Note: the PDK is modified. The flow below ran on ASAP7 with modified .lib files, in which the cells' delays, pin capacitances and power were randomly rescaled. The results are therefore not those of the original ASAP7. The other PDK files (.lef, .gds, wire RC) are unchanged.

## config.mk

```make
export PLATFORM = asap7
export DESIGN_NAME = reset_sequencer
export DESIGN_NICKNAME = d
export VERILOG_FILES = /design/src/rtl/reset_seq_pkg.sv /design/src/rtl/reset_sync.sv /design/src/rtl/reset_sequencer.sv
export SDC_FILE = /design/constraint.sdc
export NUM_CORES = 1
export LEC_CHECK = 0
export ABC_AREA = 0
export BC_NLDM_LIB_FILES = /design/modified/asap7sc7p5t_AO_RVT_FF_nldm_211120.lib /design/modified/asap7sc7p5t_INVBUF_RVT_FF_nldm_220122.lib /design/modified/asap7sc7p5t_OA_RVT_FF_nldm_211120.lib /design/modified/asap7sc7p5t_SIMPLE_RVT_FF_nldm_211120.lib /design/modified/asap7sc7p5t_SEQ_RVT_FF_nldm_220123.lib
export BUFFER_PORTS_ARGS = -buffer_cell BUFx2_ASAP7_75t_R
export CORE_MARGIN = 1.2
export CORE_UTILIZATION = 53
export CORNER = BC
export CTS_CLUSTER_SIZE = 24
export DETAILED_ROUTE_END_ITERATION = 12
export PLACE_DENSITY_LB_ADDON = 0.12
export SETUP_SLACK_MARGIN = 20.0
export SLEW_MARGIN = 30
export SYNTH_ARGS = -nofsm -noshare
export SYNTH_HDL_FRONTEND = slang
export SYNTH_SLANG_ARGS = --single-unit
```

## constraint.sdc

```tcl
# times in ps, capacitances in fF
create_clock -name clk -period 180 [get_ports clk]
set_input_delay 9 -clock clk [delete_from_list [all_inputs] [get_ports clk]]
set_output_delay 9 -clock clk [all_outputs]
set_load 0.5 [all_outputs]
```

## src/rtl/reset_seq_pkg.sv

```systemverilog
// Shared types for the reset sequencer.
//   seq_state_e : sequencer FSM states (hold, staged release, run)
//   rst_cause_e : encoding of rst_cause (00 is never produced)
//   max3        : helper for sizing counters from several cycle counts
package reset_seq_pkg;

  typedef enum logic [1:0] {
    StHold    = 2'd0,
    StRelease = 2'd1,
    StRun     = 2'd2
  } seq_state_e;

  typedef enum logic [1:0] {
    CAUSE_POR  = 2'b01,
    CAUSE_SW   = 2'b10,
    CAUSE_WDOG = 2'b11
  } rst_cause_e;

  function automatic int unsigned max3(input int unsigned a, input int unsigned b,
                                       input int unsigned c);
    int unsigned m;
    m = (a > b) ? a : b;
    return (m > c) ? m : c;
  endfunction

endpackage

```

## src/rtl/reset_sync.sv

```systemverilog
// Two-flop reset synchronizer: asynchronous assert, synchronous deassert.
// Usable by any block needing a clean local reset from a board-level reset.
// Ports:
//   clk         : clock
//   async_rst_n : asynchronous active-low reset in
//   sync_rst_n  : active-low reset out; drops immediately, rises on the 2nd edge after release
module reset_sync (
  input  logic clk,
  input  logic async_rst_n,
  output logic sync_rst_n
);

  logic meta_q;
  logic sync_q;

  always_ff @(posedge clk or negedge async_rst_n) begin
    if (!async_rst_n) begin
      meta_q <= 1'b0;
      sync_q <= 1'b0;
    end else begin
      meta_q <= 1'b1;
      sync_q <= meta_q;
    end
  end

  assign sync_rst_n = sync_q;

endmodule

```

## src/rtl/reset_sequencer.sv

```systemverilog
// Reset sequencer: asserts NUM_OUT synchronous active-high reset lines together, holds them
// HOLD_CYCLES, then releases them one every GAP_CYCLES in index order (bit 0 first).
// A sequence is started by power-on (async_rst_n), a software request in RUN, or, when
// built with RSTSEQ_WDOG_EN defined, a watchdog timeout in RUN.
// Ports:
//   clk         : clock, rising edge
//   async_rst_n : board reset, asynchronous active-low
//   sw_rst_req  : software reset request (pulse or level, honoured only in RUN)
//   wdog_kick   : watchdog service strobe (unused without RSTSEQ_WDOG_EN)
//   rst_out     : sequenced synchronous resets, active-high
//   rst_busy    : any rst_out bit asserted
//   rst_done    : one-cycle pulse in the cycle after the last release
//   rst_cause   : cause of the latest sequence (01 POR, 10 SW, 11 WDOG)
module reset_sequencer
  import reset_seq_pkg::*;
#(
  parameter int unsigned NUM_OUT     = 4,
  parameter int unsigned HOLD_CYCLES = 16,
  parameter int unsigned GAP_CYCLES  = 8,
  parameter int unsigned WDOG_CYCLES = 1024
) (
  input  logic               clk,
  input  logic               async_rst_n,
  input  logic               sw_rst_req,
  input  logic               wdog_kick,
  output logic [NUM_OUT-1:0] rst_out,
  output logic               rst_busy,
  output logic               rst_done,
  output logic [1:0]         rst_cause
);

  localparam int unsigned CntW = $clog2(max3(HOLD_CYCLES, GAP_CYCLES, WDOG_CYCLES)) + 1;
  localparam int unsigned IdxW = (NUM_OUT > 1) ? $clog2(NUM_OUT) : 1;

  localparam logic [CntW-1:0] HoldLast = CntW'(HOLD_CYCLES - 1);
  localparam logic [CntW-1:0] GapLast  = CntW'(GAP_CYCLES - 1);
  localparam logic [IdxW-1:0] IdxLast  = IdxW'(NUM_OUT - 1);

  logic arst_sync_n;

  reset_sync u_reset_sync (
    .clk         (clk),
    .async_rst_n (async_rst_n),
    .sync_rst_n  (arst_sync_n)
  );

  seq_state_e         state_q, state_d;
  logic [CntW-1:0]    cnt_q, cnt_d;
  logic [IdxW-1:0]    idx_q, idx_d;
  logic [NUM_OUT-1:0] rst_out_q, rst_out_d;
  logic               done_q, done_d;
  rst_cause_e         cause_q, cause_d;
  logic               wdog_timeout;

`ifdef RSTSEQ_WDOG_EN
  // The sequence must start on the edge where the counter would reach WDOG_CYCLES-1,
  // so fire while it still holds WDOG_CYCLES-2.
  localparam logic [CntW-1:0] WdogFire = CntW'(WDOG_CYCLES - 2);

  logic [CntW-1:0] wdog_cnt_q, wdog_cnt_d;

  always_comb begin
    wdog_timeout = (state_q == StRun) && !wdog_kick && (wdog_cnt_q == WdogFire);
    wdog_cnt_d   = '0;
    // Clears on kick and whenever RUN is being left (sw request or timeout).
    if ((state_q == StRun) && !wdog_kick && !sw_rst_req && !wdog_timeout) begin
      wdog_cnt_d = wdog_cnt_q + 1'b1;
    end
  end

  always_ff @(posedge clk or negedge arst_sync_n) begin
    if (!arst_sync_n) begin
      wdog_cnt_q <= '0;
    end else begin
      wdog_cnt_q <= wdog_cnt_d;
    end
  end
`else
  logic unused_wdog_kick;
  assign unused_wdog_kick = wdog_kick;
  assign wdog_timeout     = 1'b0;
`endif

  always_comb begin
    state_d   = state_q;
    cnt_d     = cnt_q;
    idx_d     = idx_q;
    rst_out_d = rst_out_q;
    cause_d   = cause_q;
    done_d    = 1'b0;

    unique case (state_q)
      StHold: begin
        rst_out_d = '1;
        if (cnt_q == HoldLast) begin
          state_d = StRelease;
          cnt_d   = '0;
          idx_d   = '0;
        end else begin
          cnt_d = cnt_q + 1'b1;
        end
      end

      StRelease: begin
        if (cnt_q == GapLast) begin
          rst_out_d[idx_q] = 1'b0;
          cnt_d            = '0;
          idx_d            = idx_q + 1'b1;
          if (idx_q == IdxLast) begin
            state_d   = StRun;
            rst_out_d = '0;
            idx_d     = '0;
            done_d    = 1'b1;
          end
        end else begin
          cnt_d = cnt_q + 1'b1;
        end
      end

      StRun: begin
        rst_out_d = '0;
        // Software request takes priority when both land on the same edge.
        if (sw_rst_req || wdog_timeout) begin
          state_d   = StHold;
          cnt_d     = '0;
          idx_d     = '0;
          rst_out_d = '1;
          cause_d   = sw_rst_req ? CAUSE_SW : CAUSE_WDOG;
        end
      end

      default: begin
        state_d   = StHold;
        cnt_d     = '0;
        idx_d     = '0;
        rst_out_d = '1;
      end
    endcase
  end

  // arst_sync_n already drops asynchronously with async_rst_n, so it alone resets the FSM.
  always_ff @(posedge clk or negedge arst_sync_n) begin
    if (!arst_sync_n) begin
      state_q   <= StHold;
      cnt_q     <= '0;
      idx_q     <= '0;
      rst_out_q <= '1;
      done_q    <= 1'b0;
      cause_q   <= CAUSE_POR;
    end else begin
      state_q   <= state_d;
      cnt_q     <= cnt_d;
      idx_q     <= idx_d;
      rst_out_q <= rst_out_d;
      done_q    <= done_d;
      cause_q   <= cause_d;
    end
  end

  assign rst_out   = rst_out_q;
  assign rst_busy  = |rst_out_q;
  assign rst_done  = done_q;
  assign rst_cause = cause_q;

endmodule

```

## asap7_excerpts/config.mk

```make
# Some lines of asap7/config.mk
# A value set with ?= is a default, which the design's own settings replace.
export DONT_USE_CELLS          = *x1p*_ASAP7* *xp*_ASAP7*
export DONT_USE_CELLS          += SDF* ICG*
export IO_PLACER_H             ?= M4
export IO_PLACER_V             ?= M5
export MIN_ROUTING_LAYER       ?= M2
export MIN_CLK_ROUTING_LAYER   ?= M4
export MAX_ROUTING_LAYER       ?= M7
```

## asap7_excerpts/tech.lef

```lef
# Some lines of asap7/lef/asap7_tech_1x_201209.lef
LAYER M2
  TYPE ROUTING ;
  DIRECTION HORIZONTAL ;
  WIDTH 0.018 ;
  PITCH 0.045 0.036 ;
END M2
LAYER M3
  TYPE ROUTING ;
  DIRECTION VERTICAL ;
  PITCH 0.036 ;
  WIDTH 0.018 ;
END M3
LAYER M4
  TYPE ROUTING ;
  DIRECTION HORIZONTAL ;
  PITCH 0.048 ;
  WIDTH 0.024 ;
END M4
LAYER M5
  TYPE ROUTING ;
  DIRECTION VERTICAL ;
  PITCH 0.048 ;
  WIDTH 0.024 ;
END M5
LAYER M6
  TYPE ROUTING ;
  DIRECTION HORIZONTAL ;
  PITCH 0.064 ;
  WIDTH 0.032 ;
END M6
LAYER M7
  TYPE ROUTING ;
  DIRECTION VERTICAL ;
  PITCH 0.064 ;
  WIDTH 0.032 ;
  TYPE ROUTING ;
  DIRECTION VERTICAL ;
END M7
# Some lines of asap7/lef/asap7sc7p5t_28_R_1x_220121a.lef
SITE asap7sc7p5t
  CLASS CORE ;
  SIZE 0.054 BY 0.270 ;
END asap7sc7p5t
```

## asap7_excerpts/setRC.tcl

```tcl
# Some lines of asap7/setRC.tcl
# kohm/um and fF/um, for estimates until the routed wires are extracted.
set_layer_rc -layer M2 -resistance 4.62311E-02 -capacitance 1.84542E-01
set_layer_rc -layer M3 -resistance 3.63251E-02 -capacitance 1.53955E-01
set_layer_rc -layer M4 -resistance 2.03083E-02 -capacitance 1.89434E-01
set_layer_rc -layer M5 -resistance 1.93005E-02 -capacitance 1.71593E-01
set_layer_rc -layer M6 -resistance 1.18619E-02 -capacitance 1.76146E-01
set_layer_rc -layer M7 -resistance 1.25311E-02 -capacitance 1.47030E-01
set_wire_rc -signal -resistance 3.23151E-02 -capacitance 1.73323E-01
set_wire_rc -clock -resistance 5.13971E-02 -capacitance 1.44549E-01
```

## asap7_excerpts/modified/cells.lib

```liberty
/* modified .lib: these are not the original PDK's values */
/* Excerpt of the modified library that the flow read. Cells: for some kinds of gate, the type with
   the most instances after synthesis of run 1. Some cells of the worst setup path after layout of
   run 1 are included. Delay tables are given for some arcs of that path, cut to the rows and
   columns near its slews and loads. The other tables are samples, cut to their first index points.
   Units and nominal conditions, the same in each file, are given once. Everything else is left out.
   */
/* /design/modified/asap7sc7p5t_AO_RVT_FF_nldm_211120.lib (modified) */
library (asap7sc7p5t_AO_RVT_FF_nldm_211120) {
  delay_model : table_lookup;
  capacitive_load_unit (1,ff);
  leakage_power_unit : "1pW";
  time_unit : "1ps";
  voltage_unit : "1V";
  nom_voltage : 0.77;
  lu_table_template (delay_template_7x7_x1) {
    variable_1 : input_net_transition;
    variable_2 : total_output_net_capacitance;
  }
  power_lut_template (power_template_7x7_x1) {
    variable_1 : input_transition_time;
    variable_2 : total_output_net_capacitance;
  }
  cell (AO21x1_ASAP7_75t_R) {
    area : 0.08748;
    leakage_power () {
      value : 89.3965;
    }
    pin (Y) {
      direction : output;
      function : "(A1 * A2) + (B)";
      max_capacitance : 46.08;
      timing () {
        related_pin : "A1";
        timing_sense : positive_unate;
        timing_type : combinational;
        cell_rise (delay_template_7x7_x1) {
          index_1 ("5, 10, 20");
          index_2 ("0.72, 1.44");
          values ( \
            "15.3819, 18.2195", \
            "16.4771, 19.3194", \
            "18.2905, 21.1848" \
          );
        }
      }
      internal_power () {
        related_pin : "B";
        when : "(!A1 * !A2)";
        rise_power (power_template_7x7_x1) {
          index_1 ("5, 10, 20");
          index_2 ("0.72, 1.44");
          values ( \
            "0.0822116, 0.0860792", \
            "0.0782641, 0.0814466", \
            "0.0759528, 0.0788377" \
          );
        }
      }
    }
    pin (A1) {
      direction : input;
      capacitance : 0.892812;
    }
    pin (A2) {
      direction : input;
      capacitance : 0.913209;
    }
    pin (B) {
      direction : input;
      capacitance : 0.913627;
    }
  }
}
/* /design/modified/asap7sc7p5t_INVBUF_RVT_FF_nldm_220122.lib (modified) */
library (asap7sc7p5t_INVBUF_RVT_FF_nldm_211120) {
  lu_table_template (delay_template_7x7_x1) {
    variable_1 : input_net_transition;
    variable_2 : total_output_net_capacitance;
  }
  power_lut_template (power_template_7x7_x1) {
    variable_1 : input_transition_time;
    variable_2 : total_output_net_capacitance;
  }
  cell (BUFx2_ASAP7_75t_R) {
    area : 0.0729;
    leakage_power () {
      value : 61.7548;
    }
    pin (Y) {
      direction : output;
      function : "A";
      max_capacitance : 92.16;
    }
    pin (A) {
      direction : input;
      capacitance : 0.703991;
    }
  }
  cell (BUFx3_ASAP7_75t_R) {
    area : 0.08748;
    pin (Y) {
      direction : output;
      function : "A";
      max_capacitance : 92.16;
      timing () {
        related_pin : "A";
        timing_sense : positive_unate;
        timing_type : combinational;
        cell_fall (delay_template_7x7_x1) {
          index_1 ("5, 10, 20");
          index_2 ("1.44, 2.88, 5.76");
          values ( \
            "12.5406, 14.1993, 16.9972", \
            "14.2029, 15.8628, 18.6537", \
            "17.3797, 19.0357, 21.8319" \
          );
        }
      }
    }
    pin (A) {
      direction : input;
      capacitance : 0.846086;
    }
  }
  cell (INVx1_ASAP7_75t_R) {
    area : 0.04374;
    leakage_power () {
      value : 29.0284;
    }
    pin (Y) {
      direction : output;
      function : "!A";
      max_capacitance : 46.08;
      timing () {
        related_pin : "A";
        timing_sense : negative_unate;
        timing_type : combinational;
        cell_rise (delay_template_7x7_x1) {
          index_1 ("5, 10");
          index_2 ("0.72, 1.44");
          values ( \
            "6.53804, 9.02404", \
            "8.3986, 11.141" \
          );
        }
      }
      internal_power () {
        related_pin : "A";
        rise_power (power_template_7x7_x1) {
          index_1 ("5, 10");
          index_2 ("0.72, 1.44");
          values ( \
            "0.162359, 0.167214", \
            "0.156323, 0.159246" \
          );
        }
      }
    }
    pin (A) {
      direction : input;
      capacitance : 0.977714;
    }
  }
}
/* /design/modified/asap7sc7p5t_OA_RVT_FF_nldm_211120.lib (modified) */
library (asap7sc7p5t_OA_RVT_FF_nldm_211120) {
  lu_table_template (delay_template_7x7_x1) {
    variable_1 : input_net_transition;
    variable_2 : total_output_net_capacitance;
  }
  cell (OA21x2_ASAP7_75t_R) {
    area : 0.10206;
    pin (Y) {
      direction : output;
      function : "(A1 * B) + (A2 * B)";
      max_capacitance : 92.16;
      timing () {
        related_pin : "A2";
        timing_sense : positive_unate;
        timing_type : combinational;
        cell_rise (delay_template_7x7_x1) {
          index_1 ("5, 10");
          index_2 ("1.44, 2.88");
          values ( \
            "14.7579, 17.2211", \
            "16.0948, 18.5577" \
          );
        }
      }
    }
    pin (A1) {
      direction : input;
      capacitance : 0.593623;
    }
    pin (A2) {
      direction : input;
      capacitance : 0.62255;
    }
    pin (B) {
      direction : input;
      capacitance : 0.610868;
    }
  }
  cell (OAI21x1_ASAP7_75t_R) {
    area : 0.11664;
    leakage_power () {
      value : 69.5967;
    }
    pin (Y) {
      direction : output;
      function : "(!A1 * !A2) + (!B)";
      max_capacitance : 46.08;
    }
    pin (A1) {
      direction : input;
      capacitance : 1.18964;
    }
    pin (A2) {
      direction : input;
      capacitance : 1.03576;
    }
    pin (B) {
      direction : input;
      capacitance : 1.32373;
    }
  }
}
/* /design/modified/asap7sc7p5t_SIMPLE_RVT_FF_nldm_211120.lib (modified) */
library (asap7sc7p5t_SIMPLE_RVT_FF_nldm_250407) {
  lu_table_template (delay_template_7x7) {
    variable_1 : input_net_transition;
    variable_2 : total_output_net_capacitance;
  }
  cell (AND3x1_ASAP7_75t_R) {
    area : 0.08748;
    cell_leakage_power : 61.2582;
    leakage_power () {
      value : 61.2582;
    }
    pin (Y) {
      direction : output;
      function : "(A * B * C)";
      max_capacitance : 46.08;
      timing () {
        related_pin : "A";
        timing_sense : positive_unate;
        timing_type : combinational;
        cell_rise (delay_template_7x7) {
          index_1 ("5, 10");
          index_2 ("0.72, 1.44");
          values ( \
            "21.3258, 24.7917", \
            "23.0259, 26.4726" \
          );
        }
      }
    }
    pin (A) {
      direction : input;
      capacitance : 0.705588;
    }
    pin (B) {
      direction : input;
      capacitance : 0.661443;
    }
    pin (C) {
      direction : input;
      capacitance : 0.69705;
    }
  }
  cell (NAND2x1_ASAP7_75t_R) {
    area : 0.08748;
    cell_leakage_power : 53.3066;
    leakage_power () {
      value : 53.3066;
    }
    pin (Y) {
      direction : output;
      function : "(!A) + (!B)";
      max_capacitance : 46.08;
      timing () {
        related_pin : "A";
        timing_sense : negative_unate;
        timing_type : combinational;
        cell_rise (delay_template_7x7) {
          index_1 ("5, 10");
          index_2 ("0.72, 1.44, 2.88");
          values ( \
            "7.98759, 10.0499, 14.0588", \
            "9.6758, 11.7504, 15.7866" \
          );
        }
      }
    }
    pin (A) {
      direction : input;
      capacitance : 1.0574;
    }
    pin (B) {
      direction : input;
      capacitance : 1.05894;
    }
  }
  cell (NOR2x1_ASAP7_75t_R) {
    area : 0.08748;
    cell_leakage_power : 59.176;
    leakage_power () {
      value : 59.176;
    }
    pin (Y) {
      direction : output;
      function : "(!A * !B)";
      max_capacitance : 46.08;
    }
    pin (A) {
      direction : input;
      capacitance : 1.35091;
    }
    pin (B) {
      direction : input;
      capacitance : 1.3692;
    }
  }
  cell (NOR3x1_ASAP7_75t_R) {
    area : 0.16038;
    pin (Y) {
      direction : output;
      function : "(!A * !B * !C)";
      max_capacitance : 46.08;
      timing () {
        related_pin : "A";
        timing_sense : negative_unate;
        timing_type : combinational;
        cell_rise (delay_template_7x7) {
          index_1 ("5, 10, 20");
          index_2 ("0.72, 1.44, 2.88");
          values ( \
            "5.43575, 7.10819, 10.3234", \
            "6.53974, 8.23459, 11.4588", \
            "7.93453, 10.1656, 13.863" \
          );
        }
      }
    }
    pin (A) {
      direction : input;
      capacitance : 1.77969;
    }
    pin (B) {
      direction : input;
      capacitance : 1.73165;
    }
    pin (C) {
      direction : input;
      capacitance : 1.68293;
    }
  }
  cell (OR4x1_ASAP7_75t_R) {
    area : 0.10206;
    cell_leakage_power : 52.5834;
    leakage_power () {
      value : 52.5834;
    }
    pin (Y) {
      direction : output;
      function : "(A) + (B) + (C) + (D)";
      max_capacitance : 46.08;
    }
    pin (A) {
      direction : input;
      capacitance : 0.696346;
    }
    pin (B) {
      direction : input;
      capacitance : 0.650464;
    }
    pin (C) {
      direction : input;
      capacitance : 0.649074;
    }
    pin (D) {
      direction : input;
      capacitance : 0.66827;
    }
  }
  cell (OR4x2_ASAP7_75t_R) {
    area : 0.11664;
    pin (Y) {
      direction : output;
      function : "(A) + (B) + (C) + (D)";
      max_capacitance : 92.16;
      timing () {
        related_pin : "A";
        timing_sense : positive_unate;
        timing_type : combinational;
        cell_fall (delay_template_7x7) {
          index_1 ("10, 20, 40, 80");
          index_2 ("1.44, 2.88");
          values ( \
            "33.5781, 37.3797", \
            "36.6032, 40.394", \
            "43.1301, 46.9285", \
            "53.3576, 57.2345" \
          );
        }
      }
      timing () {
        related_pin : "D";
        timing_sense : positive_unate;
        timing_type : combinational;
        cell_fall (delay_template_7x7) {
          index_1 ("10, 20");
          index_2 ("5.76, 11.52");
          values ( \
            "47.4781, 57.4387", \
            "49.1817, 59.1498" \
          );
        }
      }
    }
    pin (A) {
      direction : input;
      capacitance : 0.69637;
    }
    pin (B) {
      direction : input;
      capacitance : 0.650808;
    }
    pin (C) {
      direction : input;
      capacitance : 0.648384;
    }
    pin (D) {
      direction : input;
      capacitance : 0.667498;
    }
  }
  cell (TIEHIx1_ASAP7_75t_R) {
    area : 0.04374;
    cell_leakage_power : 0.959979;
    leakage_power () {
      value : 0.959979;
    }
    pin (H) {
      direction : output;
      function : "1";
    }
  }
  cell (XOR2x2_ASAP7_75t_R) {
    area : 0.16038;
    cell_leakage_power : 193.996;
    leakage_power () {
      value : 193.996;
    }
    pin (Y) {
      direction : output;
      function : "(A * !B) + (!A * B)";
      max_capacitance : 92.16;
      timing () {
        related_pin : "A";
        timing_sense : non_unate;
        timing_type : combinational;
        cell_rise (delay_template_7x7) {
          index_1 ("5, 10");
          index_2 ("1.44, 2.88");
          values ( \
            "18.7767, 20.8782", \
            "19.9694, 22.0742" \
          );
        }
      }
    }
    pin (A) {
      direction : input;
      capacitance : 1.45391;
    }
    pin (B) {
      direction : input;
      capacitance : 1.57934;
    }
  }
}
/* /design/modified/asap7sc7p5t_SEQ_RVT_FF_nldm_220123.lib (modified) */
library (asap7sc7p5t_SEQ_RVT_FF_nldm_220123) {
  lu_table_template (delay_template_7x7) {
    variable_1 : input_net_transition;
    variable_2 : total_output_net_capacitance;
  }
  power_lut_template (passive_power_template_7x1) {
    variable_1 : input_transition_time;
  }
  cell (DFFASRHQNx1_ASAP7_75t_R) {
    area : 0.37908;
    leakage_power () {
      value : 221.178;
    }
    pin (QN) {
      direction : output;
      function : "IQN";
      max_capacitance : 46.08;
      timing () {
        related_pin : "CLK";
        timing_sense : non_unate;
        timing_type : rising_edge;
        cell_fall (delay_template_7x7) {
          index_1 ("10, 20, 40");
          index_2 ("1.44, 2.88");
          values ( \
            "35.2614, 40.5674", \
            "37.6101, 42.9232", \
            "41.0934, 46.3988" \
          );
        }
      }
    }
    pin (CLK) {
      direction : input;
      capacitance : 0.493089;
      internal_power () {
        when : "(!D * !RESETN * !SETN * !QN)";
        rise_power (passive_power_template_7x1) {
          index_1 ("5, 10");
          values ( \
            "0.34119, 0.336253" \
          );
        }
      }
    }
    pin (D) {
      direction : input;
      capacitance : 0.61096;
    }
    pin (RESETN) {
      direction : input;
      capacitance : 0.786851;
    }
    pin (SETN) {
      direction : input;
      capacitance : 1.14117;
    }
    ff (IQN,IQNN) {
      clear : "!SETN";
      clocked_on : "CLK";
      next_state : "!D";
      preset : "!RESETN";
    }
  }
}
```

(results with the modified .lib)
Cells and area after synthesis of run 1, for the excerpt's cell types
{ "synth_cell_usage": {"columns": ["lib_cell", "count", "total_area_um2"], "rows": [
  ["DFFASRHQNx1", 24, 9.098],
  ["INVx1", 21, 0.919],
  ["AO21x1", 10, 0.875],
  ["NAND2x1", 9, 0.787],
  ["AND3x1", 8, 0.700],
  ["OAI21x1", 5, 0.583],
  ["OR4x1", 5, 0.510],
  ["BUFx2", 5, 0.364],
  ["NOR2x1", 4, 0.350],
  ["NOR3x1", 2, 0.321],
  ["XOR2x2", 2, 0.321],
  ["OR4x2", 2, 0.233],
  ["OA21x2", 2, 0.204],
  ["TIEHIx1", 1, 0.044],
  ["other types (17)", 38, 4.112],
  ["all cells", 138, 19.421]
]} }

Worst setup path after layout of run 1, arc by arc
With extracted wires. A load is pins plus wire; the timer also models wire resistance, so a delay can differ from the table's value at that load.
{ "layout_path_start": {"path_kind": "register to register", "launch_clk_at_ps": 37.3} }
{ "layout_arcs": {"columns": ["lib_cell", "arc", "edges", "input_wire_delay_ps", "input_slew_ps", "output_load_fF", "cell_delay_ps"], "rows": [
  ["DFFASRHQNx1", "CLK->QN", "rise->fall", 0.0, 29.2, 1.66, 40.0],
  ["OR4x2", "D->Y", "fall->fall", 0.1, 17.2, 6.35, 49.2],
  ["OR4x2", "A->Y", "fall->fall", 1.2, 30.2, 2.57, 42.9],
  ["BUFx3", "A->Y", "fall->fall", 0.1, 17.6, 1.97, 17.2],
  ["NOR3x1", "A->Y", "fall->rise", 0.2, 7.3, 0.74, 6.0],
  ["OA21x2", "A2->Y", "rise->rise", 0.1, 9.0, 0.86, 14.8]
]} }
{ "layout_path_end": {"arrival_time_ps": 209.1, "required_ps": 209.6, "slack_ps": 0.5} }

(results with the modified .lib)
==> results of run 1 <==
critical path, stage by stage (launching register included):
cell and delay, ps:
DFFASRHQNx1 40, OR4x2 49, OR4x2 43, BUFx3 17, NOR3x1 6, OA21x2 15
flip-flops by register name (all words and copies together) (netlist names):
register,flops
rst_out,4
rst_done,1
idx_q,2
u_reset_sync.meta_q,1
cnt_q,11
state_q,2
u_reset_sync.sync_rst_n,1
rst_cause,2
timing repair:
item	CTS	global route
resized for setup	7	6
setup buffers	11	1
pin swaps	16	7
hold endpoints to repair	2	0
endpoints found under the setup margin	15	17
hold buffers	4	0
worst min-delay path by stage:
stage                     cells past startpoint             endpoint   startpoint
after global placement                        1  u_reset_sync.meta_q  async_rst_n
after detailed placement                      1  u_reset_sync.meta_q  async_rst_n
final                                         3         rst_cause[0]   sw_rst_req
after CTS                                     3         rst_cause[0]   sw_rst_req
after global routing                          3         rst_cause[0]   sw_rst_req
after floorplan                               0  u_reset_sync.meta_q  async_rst_n
layout make-up:
cell class | instances | area, µm²
clock inverters | 1 | 0.0437
inverters | 23 | 1.09
well taps | 42 | 1.22
multi-input cells | 84 | 9.24
repair buffers | 46 | 4.23
clock buffers | 3 | 0.219
fillers | 161 | 7.74
flip-flops and latches | 24 | 9.10
tie cells | 25 | 1.09
power breakdown:
group / switching (µW) / leakage (µW) / total [µW] / internal [µW]
clock network: 60.1 / 0.000107 / 82.7 / 22.6
logic: 10.0 / 0.0119 / 12.8 / 2.79
registers: 0.351 / 0.00321 / 145 / 145
total: 70.5 / 0.0152 / 241 / 170
per-stage QoR:
stage | power [µW] | utilization | worst slack [ps] | hold slack, ps | setup TNS, ps
detailed placement | 161 | 0.705 | 2.45 | 5.59 | 0
finish | 241 | 0.772 | 0.529 | 3.69 | 0
CTS | 243 | 0.762 | 0.934 | 2.84 | 0
global route | 250 | 0.772 | -4.57 | 1.77 | -13.2
floorplan | 158 | - | -9.98 | -5.20 | -11.5
global placement | 160 | 0.705 | 4.20 | 5.50 | 0
kinds of logic after synthesis:
family,share of synthesized area
and+or+nand+nor,0.253
AOI/OAI and AO/OA,0.179
buffers and inverters,0.0811
DFF,0.468
xor gates and xnor gates,0.0165
other,0.00225
synth_stat cells (all sizes together), types with 3 or more instances:
master     count
OR4            7
AND4           6
OAI21          5
AO32           3
AND3           8
AOI21          4
NAND2          9
NOR2           4
OR2            5
BUF            6
AO21          11
OR3            5
INV           23
AND2           4
DFFASRHQN     24
routing by layer:
layer / vias up / global-route usage
M3: 76 / 0.164
M1: 582 / -
M5: 0 / 0.0168
M6: 0 / 0
M2: 864 / 0.137
M7: - / 0
M4: 9 / 0.0161
==> impl_metrics.tcl, run 1 <==
set metrics [dict create \
    drt_iter0_markers 8 \
    htreeDepth 1 \
    maxUsedRoutingLayer "M5" \
    fin_crit_sh 0.997 \
    synth_ff_type "DFFASRHQNx1" \
    place.gp.congestion 0.503 \
    min_period_ps 179 \
    num_rows 21 \
    setup_viol 0 \
    drive_gt1_frac 0.374 \
    instances_no_fill 248 \
    r2r_end "cnt_q[9]" \
    grt_overflow_total 0 \
    port-buffer-count 10 \
    synth_top_area_frac 0.468 \
    m2Wirelength_um 128 \
    startpoint "cnt_q[3]" \
    firstDrtPassIters 2 \
    leakagePower_uw 0.0152 \
    m4_wirelength_um 26 \
    root_buffer "BUFx2" \
    cap_violations 0 \
    ys_warn_count 1 \
    cp-start-kind "flop" \
    r2r_start "cnt_q[3]" \
    chipHeight_um 8.45 \
    route.m3.wl_um 210 \
    cts.sinks 24 \
    reg2reg_slack_ps 0.5 \
    ant_nets 0 \
    seq_area_frac_synth 0.468 \
    outcome "finished, final reports clean" \
    clk_pin_slew_worst_paths_ps 29 \
    min_path_type "in -> reg" \
    fmax_ghz 5.57 \
    wl_um 373 \
    grt_pass1_wl_um 626 \
    clk_latency_ps 38 \
    start_util 0.571 \
    hold_viol_final 0 \
    skew_ps 3.13 \
    grt_max_degree 17 \
    cp.arrival_ps 209 \
    crit_fanout 7 \
    relSlewSlack 0.674 \
    grt_pass1_vias 1421 \
    ys_types 31 \
    synth_area_um2 19.4 \
    ir_worst_vdd_v 0.00339 \
    layout_common_cells "25 x TIEHIx1, 25 x BUFx3, 24 x DFFASRHQNx1" \
    cts.path.max_buffers 2 \
    die_w_um 8.45 \
    via_count 1531 \
    ys_seq_elements 24 \
    viasPerCell 6.17 \
    place_inst 228 \
    synthCells 138 \
    globalRouteTotalUtil 0.0693 \
    async_reset_ff_frac 1.00 \
    io_pins 12 \
    required_ps 210 \
    rsz0062_at_grt "true" \
    crit_end "cnt_q[9]" \
    end_kind "flop" \
    coreArea_um2 34.0 \
    powerDensity_nw_per_um2 9170 \
    wire_per_inst_um 1.50 \
    crit_type "reg -> reg" \
    place_hpwl_um 271 \
    avgSynthCellArea_um2 0.141 \
    dieArea_um2 71.5 \
    rr_worst_depth 5 \
    cts_tree "done" \
    maxSlewViolCount 0 \
    diodes 0 \
    dpl_cell_area_um2 24.0 \
    synthTopCellsByArea "DFFASRHQNx1 47%, INVx1 4.7%, AO21x1 4.5%" \
    drc 0 \
    final_area_um2 26.2 \
    cts-buffers-inserted 3 \
    nNetsFinal 211 \
    yosysTopAreaCell "DFFASRHQNx1" \
    tightest_slew_ps 104 \
    area_growth_pct 35.1 \
]
(Power assumes the default switching activity.)
==> run 2, diff against run 1 <==
- CORE_UTILIZATION: 53 -> 30
(results with the modified .lib)
==> run 2 against run 1 <==
Maximum frequency about the same. Critical endpoint is now cnt_q[7]. Worst setup slack worse by 0.14 ps. Non-clock buffer count up 2. Global-route usage down 2.3 points.
==> impl_metrics.tcl, run 2 (same netlist as run 1, synthesis figures left out) <==
set metrics [dict create \
    min_path_type "in -> reg" \
    leakagePower_uw 0.0155 \
    wl_um 389 \
    viasPerCell 5.75 \
    crit_fanout 7 \
    switchingPower_uw 74.8 \
    diodes 0 \
    critical_path_buf_inv_count 0 \
    fin_crit_sh 0.998 \
    relSlewSlack 0.727 \
    cpMostUsedCell "OR4x2" \
    fmax_ghz 5.57 \
    layout_common_cells "26 x BUFx3, 25 x TIEHIx1, 24 x DFFASRHQNx1" \
    largest_reg_flops 11 \
    place.gp.congestion 0.532 \
    via_count 1529 \
    grt_pass1_wl_um 668 \
    num_rows 29 \
    instances_no_fill 266 \
    cp_cell_sequence "OR4x2 > OR4x2 > OR3x1 > OAI21x1" \
    end_kind "flop" \
    finalWorstSetupSlack_ps 0.385 \
    chipHeight_um 10.4 \
    powerDensity_nw_per_um2 9110 \
    cap_violations 0 \
    hold_viol_final 0 \
    area_growth_pct 38.8 \
    outcome "finished, final reports clean" \
    required_ps 210 \
    cp-start-kind "flop" \
    cts-buffers-inserted 3 \
    critPathTopFamily "simple AND/OR/NAND/NOR gates" \
    crit_path_top_delay_cell "OR4x2" \
    cp.arrival_ps 210 \
    seqPwrFrac 0.591 \
    wire_per_inst_um 1.46 \
    drt_iter0_markers 23 \
    port-buffer-count 10 \
    power.share.switching 0.305 \
    drc 0 \
    clk_latency_ps 39 \
    p_comb_frac 0.055 \
    cts.sinks 24 \
    globalRouteTotalUtil 0.0465 \
    start_util 0.310 \
    regMostFlops "cnt_q" \
    nNetsFinal 213 \
    grt_overflow_total 0 \
    skew_ps 3.51 \
    tightest_slew_ps 87.2 \
    clk_pin_slew_worst_paths_ps 32 \
    cts_tree "done" \
    place_hpwl_um 298 \
    firstDrtPassIters 3 \
    coreArea_um2 62.6 \
    setup_viol 0 \
    cp_slowest_stage_delay_ps 50 \
    p_clk_frac 0.354 \
    die_w_um 10.4 \
    place_inst 246 \
    root_buffer "BUFx2" \
    min_period_ps 180 \
    grt_pass1_vias 1418 \
    ir_worst_vdd_v 0.00243 \
    htreeDepth 1 \
    maxSlewViolCount 0 \
    io_pins 12 \
    rsz0062_at_grt "true" \
    final_common_cell "BUFx3" \
    grt_max_degree 14 \
    drive_gt1_frac 0.385 \
    fillers 325 \
    dp_slack_ps -0.452 \
    crit_type "reg -> reg" \
    p_int_uw 171 \
    dieArea_um2 109 \
    cts.path.max_buffers 2 \
    ant_nets 0 \
    worst_hold_slack_ps 2.35 \
]
run 2: cell types whose count changed in the layout (fill, tap and decap cells not counted), sizes merged:
cell  before  now
BUF       49   51
run 2: worst register-to-register path, stage by stage (launching register included):
cell and delay [ps]:
DFFASRHQNx1 40, OR4x2 50, OR4x2 47, OR3x1 29, OAI21x1 6
run 2: final cells by class:
cell class	instances	area (µm²)	area share
Timing Repair Buffer	48	4.43	0.164
Tap cell	58	1.69	0.0627
Sequential cell	24	9.10	0.337
Clock inverter	1	0.0437	0.00162
Multi-Input combinational cell	84	9.32	0.346
Inverter	23	1.06	0.0395
Tie cell	25	1.09	0.0406
Clock buffer	3	0.219	0.00811
run 2: worst paths after layout:
kind                                         startpoint                       to  slack (ps)  cells after the start
worst min-delay path                         sw_rst_req             rst_cause[0]           2                      3
min in group asynchronous                   async_rst_n  u_reset_sync.sync_rst_n           9                      5
max in group asynchronous       u_reset_sync.sync_rst_n                 cnt_q[4]          77                      2
worst max-delay path                           cnt_q[2]                 cnt_q[7]         0.4                      4
worst max register to register                 cnt_q[2]                 cnt_q[7]         0.4                      4
worst min register to register      u_reset_sync.meta_q  u_reset_sync.sync_rst_n          30                      1
run 2: power groups by stage:
stage	Combinational, µW	Clock, µW	Sequential [µW]
detailed placement	11.5	0	150
global placement	11.4	0	150
finish	13.5	86.9	145
global route	14.7	93.2	145
CTS	13.5	89.1	145
floorplan	7.89	0	150
run 2: metal layers:
| metal | routed length, µm | vias to the layer above | track usage | part of all wire |
|---|---|---|---|---|
| M7 | 0 | - | 0 | 0 |
| M6 | 0 | 0 | 0 | 0 |
| M5 | 6 | 0 | 0.0125 | 0.015 |
| M4 | 15 | 10 | 0.00950 | 0.039 |
| M3 | 208 | 54 | 0.101 | 0.53 |
| M2 | 158 | 879 | 0.101 | 0.41 |
| M1 | - | 586 | - | - |
run 2: per-stage QoR:
step	setup TNS [ps]	total power, µW	utilization	area [µm²]
2_1_floorplan	-11.5	158	-	20.6
3_3_place_gp	0	161	0.391	24.5
3_5_place_dp	-0.452	161	0.391	24.5
4_1_cts	-2.93	248	0.431	27.0
5_1_grt	-6.36	253	0.431	27.0
6_report	0	246	0.431	27.0
run 2: repair_timing:
action / 4_1_cts / 5_1_grt
endpoints found under the setup margin: 18 / 17
hold endpoints to repair: 2 / 0
hold buffers: 4 / 0
setup buffers: 12 / 0
pin swaps: 14 / 12
gates resized for setup: 14 / 0
==> run 3, diff against run 2 <==
- BUFFER_PORTS_ARGS: -buffer_cell BUFx2_ASAP7_75t_R -> default
- DONT_BUFFER_PORTS: default -> 1
(results with the modified .lib)
==> run 3 against run 2 <==
Worst setup slack got worse by 0.36 ps. Routed wire length increased by 0.51%. Total power decreased by 3.2%. Sequential power about the same. Clock skew increased by 0.50 ps. Cell area decreased by 3.7%. Sequential cell count unchanged. Maximum frequency decreased by 0.20%. Clock power decreased by 7.9%. Hold slack improved by 0.44 ps. Largest cell class unchanged. Largest power group unchanged. Highest routed layer unchanged.
==> impl_metrics.tcl, run 3 (same netlist as run 1, synthesis figures left out) <==
set metrics [dict create \
    outcome "finished, final reports clean" \
    leakagePower_uw 0.0144 \
    cp_num_cells 4 \
    place_inst 235 \
    grt_pass1_vias 1398 \
    coreArea_um2 62.6 \
    end_kind "flop" \
    io_pins 12 \
    p_clk_frac 0.337 \
    die_w_um 10.4 \
    holdPathStages 3 \
    powerDensity_nw_per_um2 9160 \
    cp.arrival_ps 208 \
    switchingPower_uw 68.8 \
    grt.m2_usage 0.106 \
    tightest_slew_ps 50.0 \
    top_usage_layer "M2" \
    place.gp.congestion 0.538 \
    crit_type "reg -> reg" \
    min_path_type "in -> reg" \
    cpMostUsedCell "OR4x2" \
    largest_reg_flops 11 \
    rsz0062_at_grt "true" \
    drive_gt1_frac 0.355 \
    diodes 0 \
    drc 0 \
    fin_crit_sh 1.00 \
    power_uw 238 \
    skew_ps 4.01 \
    cts-buffers-inserted 3 \
    cp_slowest_stage_delay_ps 47 \
    place_hpwl_um 283 \
    dieArea_um2 109 \
    wl_um 391 \
    gr-usage-m4 0.0113 \
    ir_worst_vdd_v 0.00241 \
    critical_path_buf_inv_count 0 \
    power.share.switching 0.290 \
    grt_pass1_wl_um 658 \
    crit_path_top_delay_cell "OR4x2" \
    via_count 1435 \
    cp_cell_sequence "OR4x2 > OR4x2 > OR3x1 > OAI21x1" \
    num_rows 29 \
    ant_nets 0 \
    clk_pin_slew_worst_paths_ps 28 \
    chipHeight_um 10.4 \
    p_comb_frac 0.053 \
    crit_fanout 7 \
    maxSlewViolCount 0 \
    wire_per_inst_um 1.53 \
    grt_max_degree 20 \
    cts.path.max_buffers 2 \
    instances_no_fill 255 \
    rr_worst_depth 4 \
    cts_tree "done" \
    root_buffer "BUFx2" \
    globalRouteTotalUtil 0.0461 \
    relSlewSlack 0.844 \
    area_growth_pct 33.6 \
    required_ps 208 \
    fmax_ghz 5.56 \
    seqPwrFrac 0.610 \
    htreeDepth 1 \
    firstDrtPassIters 3 \
    critPathTopFamily "simple AND/OR/NAND/NOR gates" \
    start_util 0.310 \
    regMostFlops "cnt_q" \
    final_common_cell "BUFx3" \
    min_period_ps 180 \
    port-buffer-count 0 \
    nNetsFinal 203 \
    grt_overflow_total 0 \
    cp-start-kind "flop" \
    p_int_uw 169 \
    grtUsagem3 0.0944 \
    cts.sinks 24 \
    layout_common_cells "29 x BUFx3, 25 x TIEHIx1, 24 x DFFASRHQNx1" \
    viasPerCell 5.63 \
    setup_viol 0 \
    hold_viol_final 0 \
    cap_violations 0 \
    clk_latency_ps 38 \
    drt_iter0_markers 12 \
]
## run 3: changes by cell type in the layout (fill, tap and decap cells not counted)
cell / delta
BUFx4f: -1
BUFx6f: -4
AND2x4: +1
BUFx2: -8
INVx1: -1
AND2x2: -1
BUFx3: +3
## run 3: area by class of cell
type	count	area, µm²
clock buffer	3	0.219
fill	334	36.6
inverter	23	1.06
multi-input combinational	84	9.37
sequential	24	9.10
tap	58	1.69
tie	25	1.09
timing repair buffer	38	3.41
## run 3: power by group through the flow
stage | logic, µW | clock network, µW | registers, µW
after floorplan | 7.89 | 0 | 150
after global placement | 9.40 | 0 | 150
after detailed placement | 9.44 | 0 | 150
after CTS | 12.5 | 83.2 | 145
after global routing | 13.8 | 87.3 | 145
final | 12.6 | 80.0 | 145
## run 3: what timing repair did
action | 4_1_cts | 5_1_grt
gates resized for setup | 11 | 3
hold buffers | 6 | 0
endpoints found under the setup margin | 19 | 18
pin swaps | 13 | 10
setup buffers | 9 | 2
endpoints found under the hold margin | 4 | 0
## run 3: path summary, 6_finish.rpt
path,start,endpoint,slack [ps]
worst max-delay path,cnt_q[1],cnt_q[7],0.02
worst min-delay path,sw_rst_req,rst_cause[0],3
worst max register to register,cnt_q[1],cnt_q[7],0.02
worst min register to register,u_reset_sync.meta_q,u_reset_sync.sync_rst_n,30
max in group asynchronous,u_reset_sync.sync_rst_n,rst_out[0],86
min in group asynchronous,async_rst_n,u_reset_sync.sync_rst_n,12
## run 3: metrics by stage
step,setup TNS [ps],setup slack [ps],utilization,hold slack (ps),area [µm²]
2_1_floorplan,-11.5,-9.98,-,-5.20,20.6
3_3_place_gp,0,0.308,0.376,-5.15,23.5
3_5_place_dp,0,0.0641,0.376,-5.15,23.5
4_1_cts,-2.00,-2.00,0.409,1.90,25.6
5_1_grt,-9.42,-5.56,0.415,0.904,26.0
6_report,0,0.0232,0.415,2.79,26.0
## run 3: routing by layer
metal  part of all wire  routed length, µm
M2                 0.43                169
M3                 0.51                198
M4                0.041                 16
M5                0.018                  7
M6                    0                  0
M7                    0                  0
## run 3: worst reg2reg max path: cells and delay by family (launching register included)
family / cells / stage delay [ps]
flip-flops: 1 / 41
AO/OA/AOI/OAI: 1 / 6
AND/OR/NAND/NOR: 3 / 124
